<file path="src/rtl/int_arith_seq_if.sv">
// Issue/result bundle between the CPU execute stage (master) and the
// sequential integer arithmetic unit (slave).
interface int_arith_seq_if;
    logic        start;
    logic [2:0]  op;
    logic        is64;
    logic [63:0] a;
    logic [63:0] b;
    logic        busy;
    logic        done;
    logic [63:0] result;
    logic [1:0]  result_type;
    logic [3:0]  trap;

    modport master (
        output start, op, is64, a, b,
        input  busy, done, result, result_type, trap
    );

    modport slave (
        input  start, op, is64, a, b,
        output busy, done, result, result_type, trap
    );
endinterface

</file>
<file path="src/rtl/int_arith_seq.sv">
// Sequential Wasm i32/i64 add/sub/mul/div/rem unit: one bit per cycle for
// mul and div/rem, with Wasm trap reporting on the done pulse.
module int_arith_seq #(
    parameter bit USE_64B = 1'b1,
    parameter bit DIV_EN  = 1'b1
) (
    input logic            clk,
    input logic            reset,
    int_arith_seq_if.slave bus
);
    typedef enum logic [2:0] {
        S_IDLE, S_DECODE, S_CALC, S_FIX, S_DONE
    } state_e;

    typedef enum logic [2:0] {
        OP_ADD, OP_SUB, OP_MUL, OP_DIV_S, OP_DIV_U, OP_REM_S, OP_REM_U, OP_RSVD
    } op_e;

    state_e      state_q, state_d;
    op_e         op_q, op_d;
    logic        w64_q, w64_d;
    logic [63:0] x_q, x_d;      // a / multiplicand / dividend-then-quotient
    logic [63:0] y_q, y_d;      // b / multiplier / divisor
    logic [63:0] p_q, p_d;      // product accumulator / partial remainder
    logic [5:0]  cnt_q, cnt_d;
    logic        qneg_q, qneg_d;
    logic        rneg_q, rneg_d;
    logic [63:0] result_q, result_d;
    logic [1:0]  rtype_q, rtype_d;
    logic [3:0]  trap_q, trap_d;

    function automatic logic [63:0] fit(input logic [63:0] v, input logic w64);
        return w64 ? v : {32'd0, v[31:0]};
    endfunction

    logic        sign_a, sign_b, is_signed, is_divrem, is_long;
    logic [63:0] int_min, minus_one;
    logic [3:0]  dec_trap;

    // NOTE: every combinational output gets a default first so no path leaves it unassigned (no latch).
    always_comb begin
        sign_a    = w64_q ? x_q[63] : x_q[31];
        sign_b    = w64_q ? y_q[63] : y_q[31];
        is_signed = op_q inside {OP_DIV_S, OP_REM_S};
        is_divrem = op_q inside {OP_DIV_S, OP_DIV_U, OP_REM_S, OP_REM_U};
        int_min   = w64_q ? 64'h8000_0000_0000_0000 : 64'h0000_0000_8000_0000;
        minus_one = fit('1, w64_q);
        dec_trap  = 4'd0;
        if (op_q == OP_RSVD || (is_divrem && !DIV_EN))
            dec_trap = 4'd3;
        else if (is_divrem && y_q == 64'd0)
            dec_trap = 4'd1;
        else if (op_q == OP_DIV_S && x_q == int_min && y_q == minus_one)
            dec_trap = 4'd2;
        is_long = (op_q == OP_MUL || is_divrem) && dec_trap == 4'd0;
    end

    // NOTE: sequential state uses non-blocking assignments so all flops update together.
    always_ff @(posedge clk or negedge reset) begin
        if (!reset) state_q <= S_IDLE;
        else        state_q <= state_d;
    end

    always_comb begin
        state_d = state_q;
        unique case (state_q)
            S_IDLE:   if (bus.start) state_d = S_DECODE;
            S_DECODE: state_d = is_long ? S_CALC : S_DONE;
            S_CALC:   if (cnt_q == 6'd0) state_d = S_FIX;
            S_FIX:    state_d = S_DONE;
            S_DONE:   state_d = S_IDLE;
            default:  state_d = S_IDLE;
        endcase
    end

    always_comb begin
        bus.busy        = state_q != S_IDLE;
        bus.done        = state_q == S_DONE;
        bus.result      = result_q;
        bus.result_type = rtype_q;
        bus.trap        = trap_q;
    end

    logic [63:0] mag_a, mag_b, fixed;
    logic [64:0] rem_try, rem_sub;
    logic        w64_in;

    always_comb begin
        op_d     = op_q;
        w64_d    = w64_q;
        x_d      = x_q;
        y_d      = y_q;
        p_d      = p_q;
        cnt_d    = cnt_q;
        qneg_d   = qneg_q;
        rneg_d   = rneg_q;
        result_d = result_q;
        rtype_d  = rtype_q;
        trap_d   = trap_q;
        w64_in   = USE_64B && bus.is64;
        mag_a    = (is_signed && sign_a) ? fit(-x_q, w64_q) : x_q;
        mag_b    = (is_signed && sign_b) ? fit(-y_q, w64_q) : y_q;
        rem_try  = {p_q, x_q[63]};
        rem_sub  = rem_try - {1'b0, y_q};
        fixed    = 64'd0;

        unique case (state_q)
            S_IDLE: if (bus.start) begin
                op_d  = op_e'(bus.op);
                w64_d = w64_in;
                x_d   = fit(bus.a, w64_in);
                y_d   = fit(bus.b, w64_in);
            end
            S_DECODE: if (!is_long) begin
                result_d = (dec_trap != 4'd0) ? 64'd0
                         : fit((op_q == OP_SUB) ? x_q - y_q : x_q + y_q, w64_q);
                rtype_d  = {1'b0, w64_q};
                trap_d   = dec_trap;
            end else begin
                cnt_d = w64_q ? 6'd63 : 6'd31;
                p_d   = 64'd0;
                if (is_divrem) begin
                    // Dividend is left-aligned so its MSB always leaves through bit 63.
                    x_d    = w64_q ? mag_a : {mag_a[31:0], 32'd0};
                    y_d    = mag_b;
                    qneg_d = is_signed && (sign_a ^ sign_b);
                    rneg_d = is_signed && sign_a;
                end
            end
            S_CALC: begin
                if (cnt_q != 6'd0) cnt_d = cnt_q - 6'd1;
                if (op_q == OP_MUL) begin
                    if (y_q[0]) p_d = p_q + x_q;
                    x_d = {x_q[62:0], 1'b0};
                    y_d = {1'b0, y_q[63:1]};
                end else if (!rem_sub[64]) begin
                    p_d = rem_sub[63:0];
                    x_d = {x_q[62:0], 1'b1};
                end else begin
                    p_d = rem_try[63:0];
                    x_d = {x_q[62:0], 1'b0};
                end
            end
            S_FIX: begin
                if (op_q == OP_MUL)                               fixed = p_q;
                else if (op_q == OP_DIV_S || op_q == OP_DIV_U)   fixed = qneg_q ? -x_q : x_q;
                else                                              fixed = rneg_q ? -p_q : p_q;
                result_d = fit(fixed, w64_q);
                rtype_d  = {1'b0, w64_q};
                trap_d   = 4'd0;
            end
            default: ;
        endcase
    end

    always_ff @(posedge clk or negedge reset) begin
        if (!reset) begin
            op_q     <= OP_ADD;
            w64_q    <= 1'b0;
            x_q      <= 64'd0;
            y_q      <= 64'd0;
            p_q      <= 64'd0;
            cnt_q    <= 6'd0;
            qneg_q   <= 1'b0;
            rneg_q   <= 1'b0;
            result_q <= 64'd0;
            rtype_q  <= 2'd0;
            trap_q   <= 4'd0;
        end else begin
            op_q     <= op_d;
            w64_q    <= w64_d;
            x_q      <= x_d;
            y_q      <= y_d;
            p_q      <= p_d;
            cnt_q    <= cnt_d;
            qneg_q   <= qneg_d;
            rneg_q   <= rneg_d;
            result_q <= result_d;
            rtype_q  <= rtype_d;
            trap_q   <= trap_d;
        end
    end
endmodule

</file>
<file path="src/flat_wrapper.sv">
// flat-port wrapper written by rule: the top's interface ports become plain ports
module int_arith_seq_flat 
#(
    parameter bit USE_64B = 1'b1,
    parameter bit DIV_EN  = 1'b1
)
  (clk, reset, bus_start, bus_op, bus_is64, bus_a, bus_b, bus_busy, bus_done, bus_result, bus_result_type, bus_trap);
  int_arith_seq_if bus_i ();
  input logic clk;
  input logic reset;
  input wire logic [$bits(bus_i.start)-1:0] bus_start;
  input wire logic [$bits(bus_i.op)-1:0] bus_op;
  input wire logic [$bits(bus_i.is64)-1:0] bus_is64;
  input wire logic [$bits(bus_i.a)-1:0] bus_a;
  input wire logic [$bits(bus_i.b)-1:0] bus_b;
  output wire logic [$bits(bus_i.busy)-1:0] bus_busy;
  output wire logic [$bits(bus_i.done)-1:0] bus_done;
  output wire logic [$bits(bus_i.result)-1:0] bus_result;
  output wire logic [$bits(bus_i.result_type)-1:0] bus_result_type;
  output wire logic [$bits(bus_i.trap)-1:0] bus_trap;
  assign bus_i.start = bus_start;
  assign bus_i.op = bus_op;
  assign bus_i.is64 = bus_is64;
  assign bus_i.a = bus_a;
  assign bus_i.b = bus_b;
  assign bus_busy = bus_i.busy;
  assign bus_done = bus_i.done;
  assign bus_result = bus_i.result;
  assign bus_result_type = bus_i.result_type;
  assign bus_trap = bus_i.trap;
  int_arith_seq #(.USE_64B(USE_64B), .DIV_EN(DIV_EN)) u_core (.clk(clk), .reset(reset), .bus(bus_i));
endmodule
</file>
<file path="config.mk">
export PLATFORM = asap7
export DESIGN_NAME = int_arith_seq_flat
export DESIGN_NICKNAME = d
export VERILOG_FILES = /design/src/rtl/int_arith_seq_if.sv /design/src/rtl/int_arith_seq.sv /design/src/flat_wrapper.sv
export SDC_FILE = /design/constraint.sdc
export NUM_CORES = 2
export LEC_CHECK = 0
export BUFFER_PORTS_ARGS = -buffer_cell BUFx2_ASAP7_75t_R
export CAP_MARGIN = 20
export CORE_UTILIZATION = 50
export CORNER = BC
export CTS_CLUSTER_SIZE = 20
export DETAILED_ROUTE_END_ITERATION = 10
export HOLD_SLACK_MARGIN = 6.0
export PLACE_DENSITY = 0.67
export REMOVE_ABC_BUFFERS = 1
export SYNTH_ARGS = -nofsm -noshare
export SYNTH_HDL_FRONTEND = slang
export SYNTH_SLANG_ARGS = --single-unit
export TNS_END_PERCENT = 30
</file>
<file path="constraint.sdc">
# times in ps, capacitances in fF
create_clock -name clk -period 1515 [get_ports clk]
set_input_delay 303 -clock clk [delete_from_list [all_inputs] [get_ports clk]]
set_output_delay 303 -clock clk [all_outputs]
set_load 0.5 [all_outputs]
</file>
======== Word level (Yosys, flattened, before mapping) ========
Cells that the tools add are included.
cells by class
  reductions and logical operators ........ 30
  bitwise gates (word level) .............. 1
  $add $sub $neg .......................... 8
  equality and inequality tests ........... 23
  multiplexer cells ....................... 52
operators with widths
  kind                  number
  $mux W64              29
  $pmux W64 S3          2
  $pmux W64 S2          2
  $neg A64 Y64          3
  $add A64 B64 Y64      2
  $eq A64 B64 Y1        2
  $sub A65 B64 Y65      1
  $logic_not A64 Y1     1
  $sub A64 B64 Y64      1
  $mux W6               3
  $eq A3 B3 Y1 const B  5
  $eq A3 B2 Y1 const B  4
  $ne A2 B1 Y1 const B  6
  $pmux W3 S4           1
  $pmux W6 S2           1
  $mux W3               3
  $reduce_and A3 Y1     3
  $mux W2               4
  $pmux W4 S2           1
  $reduce_bool A4 Y1    2
  $logic_and A1 B1 Y1   7
  $eq A3 B1 Y1 const B  2
  $logic_not A6 Y1      1
  $reduce_and A2 Y1     3
  other kinds (17)      25
word-level totals
  logic and storage cells ................. 127
  output and inout port bits .............. 72
  flip-flop bits (word level) ............. 277
  input bits .............................. 135

======== Logic depth before layout (Yosys ltp) ========
  word-level depth ........................ 11
  gate-level depth with buffers ........... 22
  gate-level depth less buffers ........... 17

======== Worst setup path after synthesis ========
No wires, ideal clock.
  kind .................................... reg-to-reg
  start point ............................. reg u_core.op_q[0]
  end point ............................... reg u_core.result_q[38] (netlist: u_core.bus.result[38])
  clock period less this slack ............ 506.4 ps
  arrival time ............................ 491.7 ps
  data required time ...................... 1500.3 ps
  buffers on the path ..................... 5
  setup time .............................. 14.7 ps
  cell stages (with the launch flop) ...... 23
  setup slack ............................. 1008.6 ps
  cells stage by stage .................... DFFASRHQNx1 -> BUFx3 -> INVx2 -> AND3x1 -> BUFx3 -> BUFx2 -> BUFx2 -> BUFx2 -> OA21x2 -> FAx1 -> AND2x2 -> NAND3x1 -> AND4x1 -> OA31x2 -> OA211x2 -> OAI21x1 -> AOI221x1 -> OA21x2 -> OA21x2 -> OA211x2 -> XOR2x2 -> AO221x1 -> OA21x2
between the ends
  cells in the longest elaborated chain, start to end .. 10
  elaborated cells between the ends (all ways) .. 29
  classes of those cells .................. eq/ne: 8; mux: 11; reduce/logical: 10
RTL lines
  what                                                    line                                                            text
  start: declaration                                      int_arith_seq.sv:20                                             op_e op_q, op_d;
  start signal: assignment                                int_arith_seq.sv:170                                            op_q <= op_d;
  $eq A3 B2 Y1                                            int_arith_seq.sv:45, int_arith_seq.sv:53, int_arith_seq.sv:146
  $logic_and A1 B1 Y1 (2 in a row)                        int_arith_seq.sv:53                                             else if (op_q == OP_DIV_S && x_q == int_min && y_q == minus_one)
  $mux W2                                                 int_arith_seq.sv:53
  $mux W2                                                 int_arith_seq.sv:51                                             else if (is_divrem && y_q == 64'd0)
  $mux W2                                                 int_arith_seq.sv:49                                             if (op_q == OP_RSVD || (is_divrem && !DIV_EN))
  $reduce_bool A4 Y1 or $logic_not A4 Y1 (tied branches)  int_arith_seq.sv:115, int_arith_seq.sv:55
  $mux W64 or $logic_and A1 B1 Y1 (tied branches)         int_arith_seq.sv:115, int_arith_seq.sv:55
  $mux W64 or $ne A2 B2 Y1 (tied branches)                --
  $pmux W64 S2 or $reduce_and A2 Y1 (tied branches)       --
  end signal: assignment                                  int_arith_seq.sv:178                                            result_q <= result_d;
  end: declaration                                        int_arith_seq.sv:28                                             logic [63:0] result_q, result_d;
Parallel ways exist; a longest one is shown, timed or not. The select of a mux whose other input is x is not followed.
A chain may end at the register's enable or synchronous reset.

======== Worst setup path in the final report ========
  start point ............................. reg u_core.y_q[3]
  end point ............................... reg u_core.y_q[23]
between the ends
  cells in the longest elaborated chain, start to end .. 9
  elaborated cells between the ends (all ways) .. 17
  classes of those cells .................. add/sub: 1; eq/ne: 2; mux: 8; reduce/logical: 6
RTL lines
  what                                                  line                  text
  start: declaration                                    int_arith_seq.sv:23   logic [63:0] y_q, y_d;
  start signal: assignment                              int_arith_seq.sv:173  y_q <= y_d;
  branches (longest 9 deep; another with $neg A64 Y64)  --
Parallel ways; which one is timed is not known. The select of a mux whose other input is x is not followed.

==> out/qor.txt <==
Status: finished, final reports clean
DP Wirelength: 17500 um
Synth warn: 1
Worst min path class: register to register
CTS resizes: 0
Layout net count: 5477
Max cap viols: 0
#FFs+latches synth: 274
Clock slew at reported path FFs: 14 ps
DRC errors left: 0
Crit end category: register
Ports: 207
Syn Inst Count: 5256
Top-area cell type share of the netlist area: 16.6%
Worst Path Buf+Inv: 2
CP required: 1571 ps
CP Launch Type: register
CP delay by family, top: simple AND/OR/NAND/NOR gates
Clk_skew: 8.67 ps
Detail Route Antenna Nets: 0
Clock Latency Late Sink: 77 ps
Clock tree from TritonCTS: done
Final Max Slew Viols: 0
Die W: 37.3 um
Max Root-Sink Buffers: 3
Total global-route track usage: 18.6%
Max H-tree Level: 1
Rows: 130
CTS buffer count: 19
Routed len/inst: 4.02 um
Fmax achieved: 1390 MHz
Fin crit share: 47.5%
Gr ovfl total: 0
Critical-path top delay cell: DFFASRHQNx1
Via density: 9.91
Fraction of registers with async set/reset: 100%
Clock sink count: 274
Number of setup violations in the final report: 0
Routability cong.: 0.664
Slowest stage delay, CP: 76 ps
Vias: 56200
Ant. Diodes: 0
Largest net degree at the start of global routing: 83
Ys flop type: DFFASRHQNx1
Input/output buffers: 203
Router iterations before antenna repair: 5
Slew @ Worst Pin: 304 ps
Unrepaired setup endpoints after global routing: false
Mean post-synth cell area: 0.119 um^2
Critical-path cell list: AND5x2 -> AND5x1 -> AND4x1 -> AND3x1 -> AND4x1 -> OR3x1 -> AND2x2 -> OR3x1 -> BUFx3 -> NOR3x1 -> BUFx3 -> OA211x2 -> AOI21x1
Core Region: 1240 um^2
Share of cells above drive strength 1: 42.2%
Final Hold Fails: 0
Yosys top cell by area: DFFASRHQNx1
DR iter-0 viols: 1563
Kind of critical path: register to register
First-pass GRT wire length: 31100 um
Drt total wl: 22800 um
Cell Area, Synth: 625 um^2
Hold buffer count at cts: 0
Layout area overhead: 2.34%
Crit path max fanout: 47
Starting Density: 50.4%
Tmin final: 720 ps
Die height: 37.3 um
Vias in the first global route: 45900
Max-slew headroom at the worst pin: 5.06%
CTS Root Cell: BUFx8
Setup TNS Final: 0 ps
CP arrival: 776 ps
Synth unique cells: 58
Synth top area cells: DFFASRHQNx1 (17%), XNOR2x2 (12%), AO21x1 (6.7%), OA21x2 (6.6%), AND2x2 (4.9%)
DIE AREA: 1390 um^2
Post-synthesis sequential area ratio: 16.6%
Post-CTS Setup Bufs: 0
-- cell families after synthesis --
| kind of cell | count (synthesis) | share of synthesized area, % |
|---|---|---|
| DFF | 274 | 16.6 |
| other | 2 | 0.0140 |
| xor gates and xnor gates | 587 | 15.1 |
| adders and majority gates | 178 | 3.77 |
| buffers and inverters | 843 | 8.16 |
| AOI/OAI and AO/OA | 1673 | 30.9 |
| and+or+nand+nor | 1699 | 25.5 |
-- cell usage after synthesis, types with 28 or more instances --
library cell,number
AO21x1,477
XNOR2x2,467
BUFx2,418
OA21x2,401
INVx1,389
AND2x2,350
NAND2x1,284
DFFASRHQNx1,274
AND3x1,246
OR2x2,208
MAJx2,175
OR3x1,155
AND4x1,146
NOR2x1,138
OA211x2,116
XOR2x2,107
OAI21x1,106
AO221x1,97
AO22x1,96
AOI21x1,85
AO32x1,70
AO222x2,67
OR4x1,58
AOI22x1,38
AND5x1,31
NAND3x1,28
-- cells in the final DEF, fill, tap and decap left out, types with 18 or more instances in the layout --
master	instances
XOR2x2	107
OA21x2	401
NOR2x1	136
AND3x1	242
MAJx2	175
NAND3x1	28
OR2x2	208
XNOR2x2	467
OR4x1	58
AO21x1	475
AND2x2	350
OR5x1	18
AOI211x1	22
AOI22x1	38
AO22x1	96
AO32x1	70
AO222x2	67
INVx1	388
OR3x1	153
OAI21x1	106
AOI21x1	85
NAND2x1	284
DFFASRHQNx1	274
BUFx2	203
AO221x1	97
AND4x1	146
OAI22x1	23
OA211x2	116
AND5x1	31
TIEHIx1	274
BUFx3	30
-- flip-flops by register name, indices dropped and copies added (netlist names) --
register / cells
u_core.bus.result: 64
u_core.x_q: 64
u_core.p_q: 64
u_core.state_q: 3
u_core.cnt_q: 6
u_core.op_q: 3
u_core.w64_q: 1
u_core.bus.trap: 2
u_core.bus.result_type: 1
u_core.y_q: 64
u_core.rneg_q: 1
u_core.qneg_q: 1
-- metrics by stage --
stage	std cells	setup WS, ps	util, %	hold WS (ps)	instance area [um^2]
CTS	5676	836	51.5	39.8	639
global placement	5642	846	50.9	39.2	631
floorplan	5079	705	-	37.2	603
global route	5677	796	51.6	41.2	639
detailed placement	5643	840	50.9	39.6	631
finish	5677	795	51.6	39.5	639
-- per-layer routing --
layer  wire length, um  track usage [%]
M6                  12           0.0221
M5                 940             4.56
M7                  25            0.190
M2                7040             40.7
M4                3910             7.45
M3               10900             37.9
-- area by class of cell --
| class | count | area [um^2] |
|---|---|---|
| inverter | 391 | 17.1 |
| clock inverter | 4 | 0.394 |
| fill | 6944 | 600 |
| clock buffer | 29 | 7.65 |
| tap | 326 | 9.51 |
| multi-input combinational | 4137 | 470 |
| sequential | 274 | 104 |
| timing repair buffer | 239 | 18.6 |
| tie | 277 | 12.1 |
-- path summary, 6_finish.rpt --
check / start / endpoint / slack (ps) / cells after the start
max: u_core.y_q[3] / u_core.y_q[23] / 795 / 13
min in group asynchronous: reset / u_core.bus.result[35] / 221 / 1
max in group asynchronous: reset / u_core.p_q[7] / 1101 / 3
min reg2reg: u_core.bus.result[21] / u_core.bus.result[21] / 39 / 1
max reg2reg: u_core.y_q[3] / u_core.y_q[23] / 795 / 13
min: u_core.bus.result[21] / u_core.bus.result[21] / 39 / 1
Power is not shown: default switching activity piles up to over one toggle a cycle in this logic, so the estimate is an artifact.
